===== src/rtl/change_dispenser_if.sv =====
// Coin hopper handshake between the dispenser (master) and the hopper (slave).
// hop_valid/hop_den are held stable until hop_ack; a coin moves on any edge where both are high.
interface change_dispenser_if;
    logic       hop_valid;
    logic [1:0] hop_den;
    logic       hop_ack;

    modport master (output hop_valid, output hop_den, input hop_ack);
    modport slave  (input hop_valid, input hop_den, output hop_ack);
endinterface


===== src/rtl/change_dispenser.sv =====
// Greedy coin payout engine with per-denomination inventory, refill and shortfall reporting.
// Handshakes: start is taken on an edge with ready=1; a coin is ejected on an edge with hop_valid=1 and hop_ack=1.
module change_dispenser #(
    parameter int CNT_W   = 6,
    parameter int INIT_1  = 10,
    parameter int INIT_5  = 10,
    parameter int INIT_10 = 10,
    parameter int INIT_50 = 10
) (
    input  logic                  clk,
    input  logic                  reset,
    input  logic                  start,
    input  logic [7:0]            amount,
    output logic                  ready,
    output logic                  done,
    output logic [7:0]            shortfall,
    input  logic                  refill,
    input  logic [1:0]            refill_den,
    input  logic [CNT_W-1:0]      refill_cnt,
    output logic [3:0]            inv_empty,
    output logic [1:0]            state_dbg,
    output logic [3:0][CNT_W-1:0] inv_dbg,
    change_dispenser_if.master    hop
);

    typedef enum logic [1:0] {IDLE, SELECT, ISSUE, DONE} state_t;

    state_t                  state;
    logic [7:0]              remaining;
    logic [3:0][CNT_W-1:0]   inv;
    logic [3:0][CNT_W-1:0]   inv_next;
    logic [3:0][CNT_W:0]     inv_sum;
    logic                    sel_found;
    logic [1:0]              sel_den;
    logic                    coin_taken;

    function automatic logic [7:0] den_value(input logic [1:0] d);
        case (d)
            2'd0:    den_value = 8'd1;
            2'd1:    den_value = 8'd5;
            2'd2:    den_value = 8'd10;
            default: den_value = 8'd50;
        endcase
    endfunction

    // Ascending scan: the last qualifying denomination is the largest one.
    always_comb begin
        sel_found = 1'b0;
        sel_den   = 2'd0;
        for (int k = 0; k < 4; k++) begin
            if (den_value(2'(k)) <= remaining && inv[k] != '0) begin
                sel_found = 1'b1;
                sel_den   = 2'(k);
            end
        end
    end

    assign coin_taken = (state == ISSUE) && hop.hop_ack;

    // One extra bit catches refill overflow; the decrement never underflows
    // because a coin is only requested from a non-empty bin.
    always_comb begin
        inv_sum  = '0;
        inv_next = inv;
        for (int k = 0; k < 4; k++) begin
            inv_sum[k] = {1'b0, inv[k]};
            if (refill && refill_den == 2'(k))
                inv_sum[k] = inv_sum[k] + {1'b0, refill_cnt};
            if (coin_taken && hop.hop_den == 2'(k))
                inv_sum[k] = inv_sum[k] - (CNT_W+1)'(1);
            inv_next[k] = inv_sum[k][CNT_W] ? {CNT_W{1'b1}} : inv_sum[k][CNT_W-1:0];
        end
    end

    always_comb begin
        inv_empty = '0;
        for (int k = 0; k < 4; k++) begin
            inv_empty[k] = (inv[k] == '0);
        end
    end

    assign state_dbg = state;
    assign inv_dbg   = inv;

    always_ff @(posedge clk or posedge reset) begin
        if (reset) begin
            state         <= IDLE;
            ready         <= 1'b1;
            hop.hop_valid <= 1'b0;
            hop.hop_den   <= 2'd0;
            done          <= 1'b0;
            shortfall     <= 8'd0;
            remaining     <= 8'd0;
            inv[0]        <= CNT_W'(INIT_1);
            inv[1]        <= CNT_W'(INIT_5);
            inv[2]        <= CNT_W'(INIT_10);
            inv[3]        <= CNT_W'(INIT_50);
        end else begin
            inv <= inv_next;
            case (state)
                IDLE: begin
                    if (start) begin
                        remaining <= amount;
                        shortfall <= 8'd0;
                        ready     <= 1'b0;
                        state     <= SELECT;
                    end
                end
                SELECT: begin
                    if (sel_found) begin
                        hop.hop_den   <= sel_den;
                        hop.hop_valid <= 1'b1;
                        state         <= ISSUE;
                    end else begin
                        done      <= 1'b1;
                        shortfall <= remaining;
                        state     <= DONE;
                    end
                end
                ISSUE: begin
                    if (hop.hop_ack) begin
                        remaining     <= remaining - den_value(hop.hop_den);
                        hop.hop_valid <= 1'b0;
                        state         <= SELECT;
                    end
                end
                DONE: begin
                    done  <= 1'b0;
                    ready <= 1'b1;
                    state <= IDLE;
                end
                default: state <= IDLE;
            endcase
        end
    end

endmodule


===== src/flat_wrapper.sv =====
// flat-port wrapper written by rule: the top's interface ports become plain ports
module change_dispenser_flat 
#(
    parameter int CNT_W   = 6,
    parameter int INIT_1  = 10,
    parameter int INIT_5  = 10,
    parameter int INIT_10 = 10,
    parameter int INIT_50 = 10
)
  (clk, reset, start, amount, ready, done, shortfall, refill, refill_den, refill_cnt, inv_empty, state_dbg, inv_dbg, hop_hop_valid, hop_hop_den, hop_hop_ack);
  change_dispenser_if hop_i ();
  input  logic clk;
  input  logic reset;
  input  logic start;
  input  logic [7:0] amount;
  output logic ready;
  output logic done;
  output logic [7:0] shortfall;
  input  logic refill;
  input  logic [1:0] refill_den;
  input  logic [CNT_W-1:0] refill_cnt;
  output logic [3:0] inv_empty;
  output logic [1:0] state_dbg;
  output logic [3:0][CNT_W-1:0] inv_dbg;
  output wire logic [$bits(hop_i.hop_valid)-1:0] hop_hop_valid;
  output wire logic [$bits(hop_i.hop_den)-1:0] hop_hop_den;
  input wire logic [$bits(hop_i.hop_ack)-1:0] hop_hop_ack;
  assign hop_hop_valid = hop_i.hop_valid;
  assign hop_hop_den = hop_i.hop_den;
  assign hop_i.hop_ack = hop_hop_ack;
  change_dispenser #(.CNT_W(CNT_W), .INIT_1(INIT_1), .INIT_5(INIT_5), .INIT_10(INIT_10), .INIT_50(INIT_50)) u_core (.clk(clk), .reset(reset), .start(start), .amount(amount), .ready(ready), .done(done), .shortfall(shortfall), .refill(refill), .refill_den(refill_den), .refill_cnt(refill_cnt), .inv_empty(inv_empty), .state_dbg(state_dbg), .inv_dbg(inv_dbg), .hop(hop_i));
endmodule

===== config.mk =====
export PLATFORM = ihp-sg13g2
export DESIGN_NAME = change_dispenser_flat
export DESIGN_NICKNAME = d
export VERILOG_FILES = /design/src/rtl/change_dispenser_if.sv /design/src/rtl/change_dispenser.sv /design/src/flat_wrapper.sv
export SDC_FILE = /design/constraint.sdc
export NUM_CORES = 1
export LEC_CHECK = 0
export BUFFER_PORTS_ARGS = -buffer_cell sg13g2_buf_2
export CAP_MARGIN = 20
export CORE_ASPECT_RATIO = 1.4
export CORE_MARGIN = 24
export CORE_UTILIZATION = 50
export CTS_CLUSTER_SIZE = 6
export DETAILED_ROUTE_END_ITERATION = 8
export PLACE_DENSITY = 0.73
export RECOVER_POWER = 50
export SYNTH_ARGS = -nofsm -noshare
export SYNTH_HDL_FRONTEND = slang
export SYNTH_SLANG_ARGS = --single-unit

===== constraint.sdc =====
create_clock -name clk -period 1.7 [get_ports clk]
set_clock_uncertainty 0.15 [all_clocks]
set_input_delay 0 -clock clk [delete_from_list [all_inputs] [get_ports clk]]
set_output_delay 0 -clock clk [all_outputs]
set_load 0.05 [all_outputs]

==> out/metrics.cfg, run 1 <==
[global_routing]
antenna_found_initial = 0
track_usage_pct = 8.73
grt_max_degree = 9
grt_overflow_total = 0
grt_pass1_wl_mm = 31.0
grt_pass1_vias = 4662

[synth]
synth_comb_area_leader = simple AND/OR/NAND/NOR gates
synth_top_area_share_pct = 28.0
yosys.area_share.simple_pct = 33.6
yosys-mux-area-fraction_pct = 3.97
synth_compound_area_share_pct = 17.9
synth_commonest_cells = nor2_1, o21ai_1, dfrbpq_1
avgSynthCellArea_um2 = 12.8
syn_inst = 641
synthTopCellsByArea = dfrbpq_1, o21ai_1, nor2_1
synth_xor_area_share_pct = 6.53
ys_seq_elements = 47
synth_top_area_cell = dfrbpq_1
synth.most_common_cell = nor2_1
ys.flop_type = dfrbpq_1
syn_area_mm2 = 0.00823
ys_seq_area_share_pct = 28.0
yosys_warnings = 1
syn_nets = 662
yosysUniqueCellTypes = 35

[route]
wl_metal3_mm = 7.52
via_per_inst = 6.51
antenna_left = 0
wl_metal4_mm = 1.64
top_layer_used = Metal5
drc = 0
routedLengthmetal2_mm = 11.5
num_vias = 5230
wl_per_cell_um = 25.7
wirelength_mm = 20.6
drtIter0Drc = 381
first_pass_iters = 4

[floorplan]
core_area_mm2 = 0.0159
rows = 39
die-width_um = 156
initial_core_util_pct = 51.7
die_area_mm2 = 0.0313
nWellTaps = 0
io_pins = 64
die_h_um = 200

[place]
postPlaceCellArea_mm2 = 0.00900
numPortBuffers = 63
dp_slack_ps = -66.5
gp_congestion = 0.526
dp_hpwl_mm = 16.3

[timing]
rsz0062_at_grt = true
max_freq_ghz = 0.582
worst_pin_slew_ps = 267
min_period_ps = 1720
max-slew-margin-rel_pct = 89.3
drv_fanout = 0
setup_violations = 3
post-route-period-util_pct = 101
holdWs_ps = 51.0
setup_slack_ps = -17.3
finalHoldViolations = 0
slew_viol_final = 0

[cells_and_area]
diodes = 0
drive_gt1_share_pct = 15.3
syn_to_final_growth_pct = 19.1
ff_latch_area_mm2 = 0.00232
design_area_mm2 = 0.00980
final_nets = 821
multi_input_area_mm2 = 0.00527
fillCellCount = 911

[pwr]
p_leak_nw = 428
powerDensity_mw_per_mm2 = 683
ir_drop_v = 0.0105

[clocking]
clkLatencyLatePin_ps = 180
cts_buffer_depth = 2
cts.sink_count = 47
cts_buffers = 9
cts_tree = done
clkSlewWorstSetupHoldPaths_ps = 30
htreeDepth = 3
root_buffer = buf_8

[worst_hold_path]
hp-class = primary input to asynchronous set/reset pin

[outcome]
violations = negative setup slack
outcome = finished, violations left

[critical_path]
arrival_ps = 1620
critical_path_class = flop to flop
worst-endpoint-required_ps = 1600
cp-start-kind = flop
cp_max_fo = 5
end_kind = flop

[flow_run]
max-cap-violations = 0

-- where the power goes --
| part | total, W | switching, W | internal [W] |
|---|---|---|---|
| logic | 0.00353 | 0.00220 | 0.00133 |
| clock network | 0.000725 | 0.000307 | 0.000418 |
| registers | 0.00243 | 0.000284 | 0.00214 |
-- critical path, cell delays in order, from the launching register on --
cell,delay (ps)
dfrbpq_2,190
a21oi_2,70
o21ai_1,110
buf_1,100
buf_1,70
nand4_1,50
nand4_1,160
a221oi_1,200
buf_1,160
nand4_1,150
nand4_1,90
nand2_1,80
-- metal layers --
metal	up-vias	GRT usage (%)
Metal3	259	10.8
Metal2	2400	25.4
Metal1	2569	-
Metal4	2	0.469
Metal5	-	0
-- layout by cell type, fill, tap and decap left out, types with 3 or more instances in the layout --
cell and instances:
buf_1 131, nor2_1 66, buf_2 58, o21ai_1 56
nand2_1 43, inv_1 35, a21oi_1 35, dfrbpq_1 35
nand2b_1 28, xnor2_1 27, nand3_1 26, a22oi_1 22
and2_1 20, mux2_1 18, nand4_1 16, nor3_1 16
or2_1 13, nor2b_1 13, a21o_1 13, buf_8 12
dfrbpq_2 12, nand3b_1 11, dlygate4sd3_1 11, xor2_1 10
nor4_2 9, a221oi_1 9, a21oi_2 8, nor4_1 7
and3_1 7, nor3_2 5, or3_1 5, or4_1 4
buf_4 4, a21o_2 3, and4_1 3
-- through the flow --
stage                     util (%)  total power (W)  setup TNS, ps  std cells
after detailed placement      56.5          0.00578           -516        746
after CTS                     59.3          0.00656              0        773
final                         61.5          0.00669          -27.5        803
after global routing          61.5          0.00708           -795        803
after global placement        56.5          0.00568           -347        746
after floorplan                  -          0.00494          -1160        641
-- worst paths after layout --
check | slack [ps] | depth (start not counted) | from | end
max | -20 | 11 | u_core.inv_dbg[6] | u_core.inv_dbg[6]
min | 50 | 2 | reset | u_core.inv_dbg[11]
max reg2reg | -20 | 11 | u_core.inv_dbg[6] | u_core.inv_dbg[6]
min reg2reg | 150 | 2 | u_core.hop.hop_valid | u_core.hop.hop_valid
max in group asynchronous | 890 | 4 | reset | u_core.inv_dbg[17]
min in group clk | 100 | 5 | refill_cnt[0] | u_core.inv_dbg[19]
-- repair_timing --
item,CTS,global route
hold buffers,11,0
gates resized for setup,1,28
setup buffers,2,30
pin swaps,5,33
endpoints found under the hold margin,12,0
endpoints found under the setup margin,10,26
-- flip-flops by register name (all words and copies together) (netlist names) --
register and cells:
u_core.done 1, u_core.hop.hop_den 2, u_core.hop.hop_valid 1, u_core.inv_dbg 24
u_core.ready 1, u_core.remaining 8, u_core.shortfall 8, u_core.state_dbg 2
-- cell type report --
| type | count | area share, % |
|---|---|---|
| Inverter | 36 | 2.04 |
| Sequential cell | 47 | 23.7 |
| Multi-Input combinational cell | 503 | 53.8 |
| Clock buffer | 13 | 2.46 |
| Timing Repair Buffer | 203 | 17.9 |
| Clock inverter | 1 | 0.0556 |
-- logic make-up after synthesis --
kind of cell | after synthesis
AND/OR/NAND/NOR | 302
XOR/XNOR | 37
multiplexers | 18
buffers and inverters | 91
flip-flops | 47
AO/OA/AOI/OAI | 146
Power figures use the tool's default switching activity.
==> run 2, diff against run 1 <==
--- a/config.mk
+++ b/config.mk
@@ -7,12 +7,12 @@
 export LEC_CHECK = 0
 export BUFFER_PORTS_ARGS = -buffer_cell sg13g2_buf_2
 export CAP_MARGIN = 20
-export CORE_ASPECT_RATIO = 1.4
+export CORE_ASPECT_RATIO = 1.1
 export CORE_MARGIN = 24
 export CORE_UTILIZATION = 50
 export CTS_CLUSTER_SIZE = 6
 export DETAILED_ROUTE_END_ITERATION = 8
-export PLACE_DENSITY = 0.73
+export PLACE_DENSITY_LB_ADDON = 0.2
 export RECOVER_POWER = 50
 export SYNTH_ARGS = -nofsm -noshare
 export SYNTH_HDL_FRONTEND = slang
==> run 2 against run 1 <==
  * The run still ends with negative setup slack unresolved
  * Via count down 3.6%
  * Routed wire length down 4.1%
  * Utilization up 0.49 points
  * Die area down 0.51%
  * Total power down 5.3%
  * Worst setup slack worse by 69 ps
  * Cell count up 1.5%
  * Clock power down 28%
  * Combinational power down 4%
  * Final area down 0.80%
  * Largest cell class unchanged
==> out/metrics.cfg, run 2 (same netlist as run 1, synthesis figures left out) <==
[outcome]
outcome = finished, violations left
violations = negative setup slack

[critical_path]
critical_path_buf_inv_count = 1
arrival_ps = 1760
end_kind = flop
slowest_stage = a221oi_1
critical_path_class = flop to flop
slowest_delay_ps = 240
path_delay_family = compound AO/OA/AOI/OAI gates
cp_max_fo = 5
cp-start-kind = flop
cpMostUsedCell = nand4_1
worst-endpoint-required_ps = 1670
crit_chain = a21oi_2 -> o21ai_1 -> a21o_1 -> nand4_1 -> a221oi_1 -> buf_2 -> nand4_1 -> nand4_1 -> and2_1

[global_routing]
antenna_found_initial = 0
grt_max_degree = 9
grt_pass1_vias = 4908
track_usage_pct = 8.37
grt_overflow_total = 0
grt_pass1_wl_mm = 31.1

[place]
dp_slack_ps = -30.7
postPlaceCellArea_mm2 = 0.00905
gp_congestion = 0.501
dp.cells = 755
numPortBuffers = 63
dp_hpwl_mm = 15.6

[timing]
rsz0062_at_grt = true
min_period_ps = 1790
setup_slack_ps = -86.6
post-route-period-util_pct = 105
finalHoldViolations = 0
holdWs_ps = 23.0
drv_fanout = 0
slew_viol_final = 0
max-slew-margin-rel_pct = 88.8
worst_pin_slew_ps = 282
setup_violations = 4
max_freq_ghz = 0.560

[floorplan]
core_area_mm2 = 0.0157
die-width_um = 170
io_pins = 64
nWellTaps = 0
die_area_mm2 = 0.0311
die_h_um = 183
initial_core_util_pct = 52.5
rows = 34

[cells_and_area]
final_cell_mix = buf_1, nor2_1, o21ai_1
syn_to_final_growth_pct = 18.1
drive_gt1_share_pct = 11.9
largest_reg_flops = 24
final_nets = 831
final_cells = 815
fillCellCount = 916
design_area_mm2 = 0.00972
diodes = 0
final_common_cell = buf_1

[pwr]
powerDensity_mw_per_mm2 = 651
p_int_w = 0.00362
pwr-share-clk_pct = 8.2
comb_power_share_pct = 53.5
switchingPower_w = 0.00271
p_leak_nw = 408
p_sw_share_pct = 42.8
p_seq_share_pct = 38.3
ir_drop_v = 0.0161

[clocking]
cts_tree = done
cts_buffers = 9
clkSlewWorstSetupHoldPaths_ps = 60
cts_buffer_depth = 2
clkLatencyLatePin_ps = 230
htreeDepth = 3
cts.sink_count = 47
root_buffer = buf_4

[worst_hold_path]
hp-class = primary input to flop

[route]
wl_metal3_mm = 8.62
drtIter0Drc = 322
via_per_inst = 6.19
first_pass_iters = 4
wirelength_mm = 19.8
wl_per_cell_um = 24.3
antenna_left = 0
num_vias = 5042
wl_metal4_um = 859
routedLengthmetal2_mm = 10.3
drc = 0

[flow_run]
max-cap-violations = 0

-- run 2: cell type report --
cell class / count / area [µm²] / area share [%]
repair buffers: 213 / 1750 / 18.1
clock buffers: 15 / 174 / 1.79
flip-flops and latches: 47 / 2320 / 23.9
inverters: 36 / 200 / 2.05
clock inverters: 1 / 5.44 / 0.0560
multi-input cells: 503 / 5260 / 54.1
-- run 2: worst paths after layout --
check                             startpoint                  to  slack (ps)  cells past startpoint
min in group asynchronous              reset  u_core.inv_dbg[18]         360                      3
max in group asynchronous              reset  u_core.inv_dbg[10]         500                      5
min reg2reg                     u_core.ready        u_core.ready         160                      2
min                            refill_cnt[0]   u_core.inv_dbg[0]          20                      5
max reg2reg                u_core.inv_dbg[6]   u_core.inv_dbg[7]         -90                      9
max                        u_core.inv_dbg[6]   u_core.inv_dbg[7]         -90                      9
-- run 2: power by group through the flow --
| stage | Sequential [W] | Clock [W] | Combinational [W] |
|---|---|---|---|
| after floorplan | 0.00278 | 0 | 0.00216 |
| after global placement | 0.00245 | 0 | 0.00321 |
| after detailed placement | 0.00246 | 0 | 0.00327 |
| after CTS | 0.00244 | 0.000528 | 0.00331 |
| after global routing | 0.00247 | 0.000579 | 0.00371 |
| final | 0.00242 | 0.000519 | 0.00339 |
-- run 2: layer usage --
metal	global-route usage (%)	part of all wire (%)
Metal2	20.5	52
Metal3	13.6	44
Metal4	0.0858	4.3
Metal5	0	0.10
-- run 2: per-stage QoR --
stage,utilization [%],TNS (ps),total power [W]
floorplan,-,-1160,0.00494
detailed placement,57.7,-76.1,0.00573
CTS,60.4,-15.4,0.00628
global route,62.0,-970,0.00676
finish,62.0,-201,0.00633
global placement,57.7,0,0.00566
-- run 2: worst min-delay path: stages --
cell and delay [ps]:
buf_2 110, nand2_1 60, xnor2_1 70, xnor2_1 80
nand2b_1 60
-- run 2: what timing repair did --
action / CTS / global route
gates resized for setup: 3 / 24
hold endpoints to repair: 20 / 0
endpoints found under the setup margin: 11 / 24
hold buffers: 12 / 0
setup buffers: 6 / 27
pin swaps: 7 / 30
